File: src/rtl/branch_resolver.sv
// branch_resolver: EX-stage branch/jalr resolution against the fetch-time prediction.
// A mispredict raises a one-cycle PL_flush with a registered redirect pc, latches the
// failed B-type info for predictor rollback and emits RAS undo strobes.
// Optional feature: define BRANCH_RESOLVER_PERF_CNT_EN to add the saturating
// branch_cnt / mispredict_cnt outputs.
module branch_resolver #(
   parameter int unsigned XLEN           = 32,
   parameter int unsigned PERF_CNT_WIDTH = 32
) (
   input  logic            clk,
   input  logic            rst_n,
   input  logic            PL_stall,
   input  logic            ex_valid,
   input  logic [5:0]      br_type,
   input  logic            jalr,
   input  logic [XLEN-1:0] rs1_data,
   input  logic [XLEN-1:0] rs2_data,
   input  logic [XLEN-1:0] pc,
   input  logic [XLEN-1:0] imme,
   input  logic            pred_taken,
   input  logic [XLEN-1:0] jalr_pc_prediction,
   input  logic            ras_push_id,
   input  logic            ras_pop_id,
   output logic            corrected_result,
   output logic            PL_flush,
   output logic [XLEN-1:0] redirect_pc,
   output logic [5:0]      br_type_branch_failed,
   output logic            B_type_branch_failed,
   output logic [XLEN-1:0] pc_branch_failed,
   output logic            B_type_result_branch_failed,
   output logic            ras_rollback_pop,
   output logic            ras_rollback_push
`ifdef BRANCH_RESOLVER_PERF_CNT_EN
   ,
   output logic [PERF_CNT_WIDTH-1:0] branch_cnt,
   output logic [PERF_CNT_WIDTH-1:0] mispredict_cnt
`endif
);

   typedef enum logic [0:0] {StIdle, StFlush} state_e;

   state_e            state_q, state_d;
   logic [XLEN-1:0]   redirect_q;
   logic [5:0]        bt_failed_q;
   logic [XLEN-1:0]   pc_failed_q;
   logic              res_failed_q;
   logic              rb_pop_q, rb_push_q;

   logic [5:0]        br_sel;
   logic              is_b, is_j, cond, mispredict, res_en, go_flush;
   logic [XLEN-1:0]   jalr_sum, jalr_tgt, b_tgt, tgt;

   // Isolate the lowest set br_type bit so malformed multi-hot types resolve deterministically.
   assign br_sel = br_type & (~br_type + 6'd1);
   assign is_b   = |br_type;
   // B-type wins when both are flagged.
   assign is_j   = jalr && !is_b;

   // Evaluate the branch condition for the selected type.
   always_comb begin
      cond = 1'b0;
      unique case (br_sel)
         6'b000001: cond = (rs1_data == rs2_data);
         6'b000010: cond = (rs1_data != rs2_data);
         6'b000100: cond = ($signed(rs1_data) < $signed(rs2_data));
         6'b001000: cond = !($signed(rs1_data) < $signed(rs2_data));
         6'b010000: cond = (rs1_data < rs2_data);
         6'b100000: cond = !(rs1_data < rs2_data);
         default:   cond = 1'b0;
      endcase
   end

   assign corrected_result = is_b ? cond : 1'b0;

   assign jalr_sum = rs1_data + imme;
   assign jalr_tgt = {jalr_sum[XLEN-1:1], 1'b0};
   assign b_tgt    = cond ? (pc + imme) : (pc + XLEN'(4));
   assign tgt      = is_b ? b_tgt : jalr_tgt;

   // Compare the resolved outcome against what fetch assumed.
   always_comb begin
      mispredict = 1'b0;
      if (is_b) begin
         mispredict = (cond != pred_taken);
      end else if (is_j) begin
         mispredict = (jalr_tgt != jalr_pc_prediction);
      end
   end

   assign res_en   = ex_valid && !PL_stall && (state_q == StIdle);
   assign go_flush = res_en && mispredict;

   // Next-state and flush output; FLUSH always lasts exactly one cycle, stall or not.
   always_comb begin
      state_d  = state_q;
      PL_flush = 1'b0;
      unique case (state_q)
         StIdle: begin
            if (go_flush) begin
               state_d = StFlush;
            end
         end
         StFlush: begin
            PL_flush = 1'b1;
            state_d  = StIdle;
         end
         default: state_d = StIdle;
      endcase
   end

   // State, redirect target, RAS undo strobes and failed-branch info.
   always_ff @(posedge clk) begin
      if (!rst_n) begin
         state_q      <= StIdle;
         redirect_q   <= '0;
         bt_failed_q  <= '0;
         pc_failed_q  <= '0;
         res_failed_q <= 1'b0;
         rb_pop_q     <= 1'b0;
         rb_push_q    <= 1'b0;
      end else begin
         state_q   <= state_d;
         // Strobes are loaded only on the flush-entering edge, so they self-clear after one cycle.
         rb_pop_q  <= go_flush && ras_push_id;
         rb_push_q <= go_flush && ras_pop_id;
         if (go_flush) begin
            redirect_q <= tgt;
            if (is_b) begin
               bt_failed_q  <= br_sel;
               pc_failed_q  <= pc;
               res_failed_q <= cond;
            end else begin
               bt_failed_q  <= '0;
            end
         end
      end
   end

   assign redirect_pc                 = redirect_q;
   assign br_type_branch_failed       = bt_failed_q;
   assign B_type_branch_failed        = |bt_failed_q;
   assign pc_branch_failed            = pc_failed_q;
   assign B_type_result_branch_failed = res_failed_q;
   assign ras_rollback_pop            = rb_pop_q;
   assign ras_rollback_push           = rb_push_q;

`ifdef BRANCH_RESOLVER_PERF_CNT_EN
   logic [PERF_CNT_WIDTH-1:0] branch_cnt_q, mispredict_cnt_q;

   // Saturating event counters.
   always_ff @(posedge clk) begin
      if (!rst_n) begin
         branch_cnt_q     <= '0;
         mispredict_cnt_q <= '0;
      end else begin
         if (res_en && (is_b || jalr) && (branch_cnt_q != '1)) begin
            branch_cnt_q <= branch_cnt_q + 1'b1;
         end
         if (go_flush && (mispredict_cnt_q != '1)) begin
            mispredict_cnt_q <= mispredict_cnt_q + 1'b1;
         end
      end
   end

   assign branch_cnt     = branch_cnt_q;
   assign mispredict_cnt = mispredict_cnt_q;
`else
   logic unused_perf_width;
   assign unused_perf_width = ^PERF_CNT_WIDTH;
`endif

endmodule
File: config.mk
export PLATFORM = asap7
export DESIGN_NAME = branch_resolver
export DESIGN_NICKNAME = d
export VERILOG_FILES = /design/src/rtl/branch_resolver.sv
export SDC_FILE = /design/constraint.sdc
export NUM_CORES = 1
export LEC_CHECK = 0
export ABC_AREA = 1
export BUFFER_PORTS_ARGS = -buffer_cell BUFx4_ASAP7_75t_R
export CAP_MARGIN = 10
export CORE_MARGIN = 1
export CORE_UTILIZATION = 45
export CORNER = TC
export DETAILED_ROUTE_END_ITERATION = 12
export GPL_ROUTABILITY_DRIVEN = 0
export PLACE_DENSITY = 0.67
export SYNTH_ARGS = -nofsm -noshare
export SYNTH_HDL_FRONTEND = slang
export SYNTH_SLANG_ARGS = --single-unit
File: constraint.sdc
# times in ps, capacitances in fF
create_clock -name clk -period 790 [get_ports clk]
set_input_delay 118.5 -clock clk [delete_from_list [all_inputs] [get_ports clk]]
set_output_delay 118.5 -clock clk [all_outputs]
set_load 2 [all_outputs]
==> out/results.ini <==
[route]
first_pass_iters=4
via_per_inst=7.150
m3_length_um=2243
drt-m2-wl_um=1949
dr_total_vias=15372
wire_per_inst_um=2.312
wl_um=4970
ant_nets=0
dr_wl_m4_um=551
first_iter_violations=193
drc=0

[critical_path]
cp_num_buf_inv=4
worstPathRequired_ps=672
path_cells=BUFx4 > INVx1 > NAND2x1 > AND3x1 > NAND2x1 > NOR3x1 > NAND2x1 > OAI21x1 > OAI21x1 > NOR2x1 > NOR3x2 > INVx2 > BUFx4
arrival_ps=501
cp-start-kind=primary input
critPathMaxFanout=12
r2r-start=state_q$_SDFF_PP0_
path_class=in -> out
cp_top_family=simple AND/OR/NAND/NOR gates
slowest_stage=NOR3x2
critPathMaxStageDelay_ps=44
cpMostUsedCell=NAND2x1
end_kind=output pin
critPathLaunch=rs2_data[31]

[synth]
synth_xor_area_share_pct=14.06
yosysSeqAreaShare_pct=10.86
synth_cells=1819
synth_nets=1996
yosys_warnings=1
syn_area_per_cell_um2=0.1092
synth_fa_ha_area_share_pct=0.9029
synth_cell_types=39
synth-simple-area-share_pct=34.42
synth_compound_area_share_pct=29.61
ys_ff_latch=74
syn_area_um2=198.6
synth_comb_area_leader=simple AND/OR/NAND/NOR gates

[run]
cap_viol_max_count=0

[timing]
post-route-min-period_ps=619.4
setup_tns_ps=0
relSlewSlack_pct=41.48
setup_slack_ps=170.6
final_max_slew_viol_count=0
hold_viol=0
fin_skew_ps=3.123
worstMarginPinSlew_ps=187.3
finalCritPeriodShare_pct=78.40
fmax_ghz=1.615
rsz0062_at_grt=false
finalSetupViolCount=0

[placed_design]
dp.cells=2134
port_buffers=249
place_hpwl_um=4445
pre_cts_ws_ps=147.5

[clock_tree]
cts_tree=built
clkTransAtPathRegs_ps=14
cts_resized=0
numCtsBuffers=9
cts-root-buf=BUFx4
clock_sinks=74
clock_latency_ps=64
cts_buffer_depth=2
cts_max_level=3
postCtsSetupRepairBufs=0
holdBufCountCts=0

[floorplan]
rows=77
start_util_pct=45.60
dieHeight_um=23.01
fp.dieW_um=23.01
io_pins=250
core_area_um2=435.6
design.die.area_um2=529.4

[power]
switching_share_pct=40.96
switchingPower_w=0.0002352
clkPwrFrac_pct=19.8
cellInternalPower_w=0.0003388
p_leak_nw=182.2
seqPwrFrac_pct=21.4
irDropWorstVdd_mv=2.274
powerDensity_nw_per_um2=2568
combPwrFrac_pct=58.9

[min_path]
min_from=redirect_pc[17]$_SDFFE_PN0P_
hold_path.class=reg -> reg

[layout]
drive_gt1_share_pct=32.06
final_nets=2168
final_cells=2150
diodes=0
final_common_cell=BUFx4
areaGrowthSynthToFinish_pct=12.57
layout_common_cells=BUFx4, INVx1, AOI21x1, NOR2x1, NAND2x1

[run_status]
run_status=finished clean

[global_route]
grt_overflow=0
grt_pass1_vias=14142
grt_pass1_wl_um=7537
grt.total_usage_pct=11.23
grt_max_degree=87

power by group through the flow:
stage | clock network (W) | registers, W | logic, W
2_1_floorplan | 0 | 0.000126 | 0.000276
6_report | 0.000114 | 0.000123 | 0.000338
5_1_grt | 0.000118 | 0.000123 | 0.000353
4_1_cts | 0.000115 | 0.000123 | 0.000339
3_3_place_gp | 0 | 0.000126 | 0.000336
3_5_place_dp | 0 | 0.000126 | 0.000338
synthesized netlist by cell type:
library cell,count,area share [%]
NOR2x1,207,9.1
FAx1,3,0.31
OA21x2,35,1.8
XOR2x1,2,0.18
AOI21x1,208,12
BUFx5,3,0.18
INVx1,248,5.5
OA22x2,2,0.15
AND5x1,2,0.12
NAND2x2,13,0.95
BUFx3,40,1.8
BUFx6f,5,0.37
OR4x1,4,0.21
AO221x1,4,0.29
AND3x1,24,1.1
NOR3x1,27,2.2
AND4x1,4,0.21
BUFx2,43,1.6
NOR2x2,13,0.95
XOR2x2,101,8.2
AO21x1,99,4.4
OAI21x1,159,9.3
MAJx2,9,0.59
NOR3x2,1,0.15
AND2x2,105,4.6
OR2x2,6,0.26
AOI211x1,1,0.088
OR3x1,12,0.53
AOI22x1,1,0.073
BUFx10,1,0.10
DFFHQNx1,74,11
INVx2,10,0.29
XNOR2x2,71,5.7
NAND3x1,70,5.7
OAI22x1,10,0.73
AOI221x1,1,0.10
NAND2x1,191,8.4
BUFx12f,3,0.40
AO22x1,7,0.46
final timing paths:
path,to,slack (ps),cells after the start
setup / recovery,corrected_result,171,13
setup reg to reg,pc_branch_failed[27]$_SDFFE_PN0P_,522,6
hold / removal,redirect_pc[17]$_SDFFE_PN0P_,52,1
hold reg to reg,redirect_pc[17]$_SDFFE_PN0P_,52,1
state kept, by name (all words and copies together), names as in the netlist:
name and cells:
ras_rollback_pop 1, B_type_result_branch_failed 1, state_q 1, pc_branch_failed 32, redirect_pc 32, ras_rollback_push 1
br_type_branch_failed 6
per-stage QoR:
step           total power [W]  hold slack, ps  util, %  cell area, µm²
2_1_floorplan        0.0004018           50.20        -           198.6
3_3_place_gp         0.0004615           51.61    50.67           220.7
3_5_place_dp         0.0004643           52.21    50.67           220.7
4_1_cts              0.0005763           52.30    51.33           223.6
5_1_grt              0.0005945           54.05    51.33           223.6
6_report             0.0005742           52.21    51.33           223.6
layer usage:
| metal | global-route usage, % | vias to the layer above | part of all wire (%) |
|---|---|---|---|
| M1 | - | 6164 | - |
| M2 | 27.06 | 8249 | 39 |
| M3 | 21.37 | 812 | 45 |
| M4 | 3.114 | 145 | 11 |
| M5 | 3.359 | 2 | 4.5 |
| M6 | 0 | 0 | 0 |
| M7 | 0 | - | 0 |
cell type report:
class,instances,area (µm²)
Clock buffer,14,2.726
Clock inverter,2,0.1458
Timing Repair Buffer,256,26.26
Multi-Input combinational cell,1392,156.9
Fill cell,2393,212.0
Sequential cell,74,21.58
Inverter,258,11.47
Tap cell,154,4.491
kinds of logic (layout without fill, tap and decap cells):
group / after synthesis / in the layout
simple gates: 679 / 679
compound gates: 527 / 527
buf+inv: 353 / 530
xor+xnor: 174 / 174
flops: 74 / 74
fa+ha+maj: 12 / 12
No activity file was read; power rests on OpenSTA's default activity.
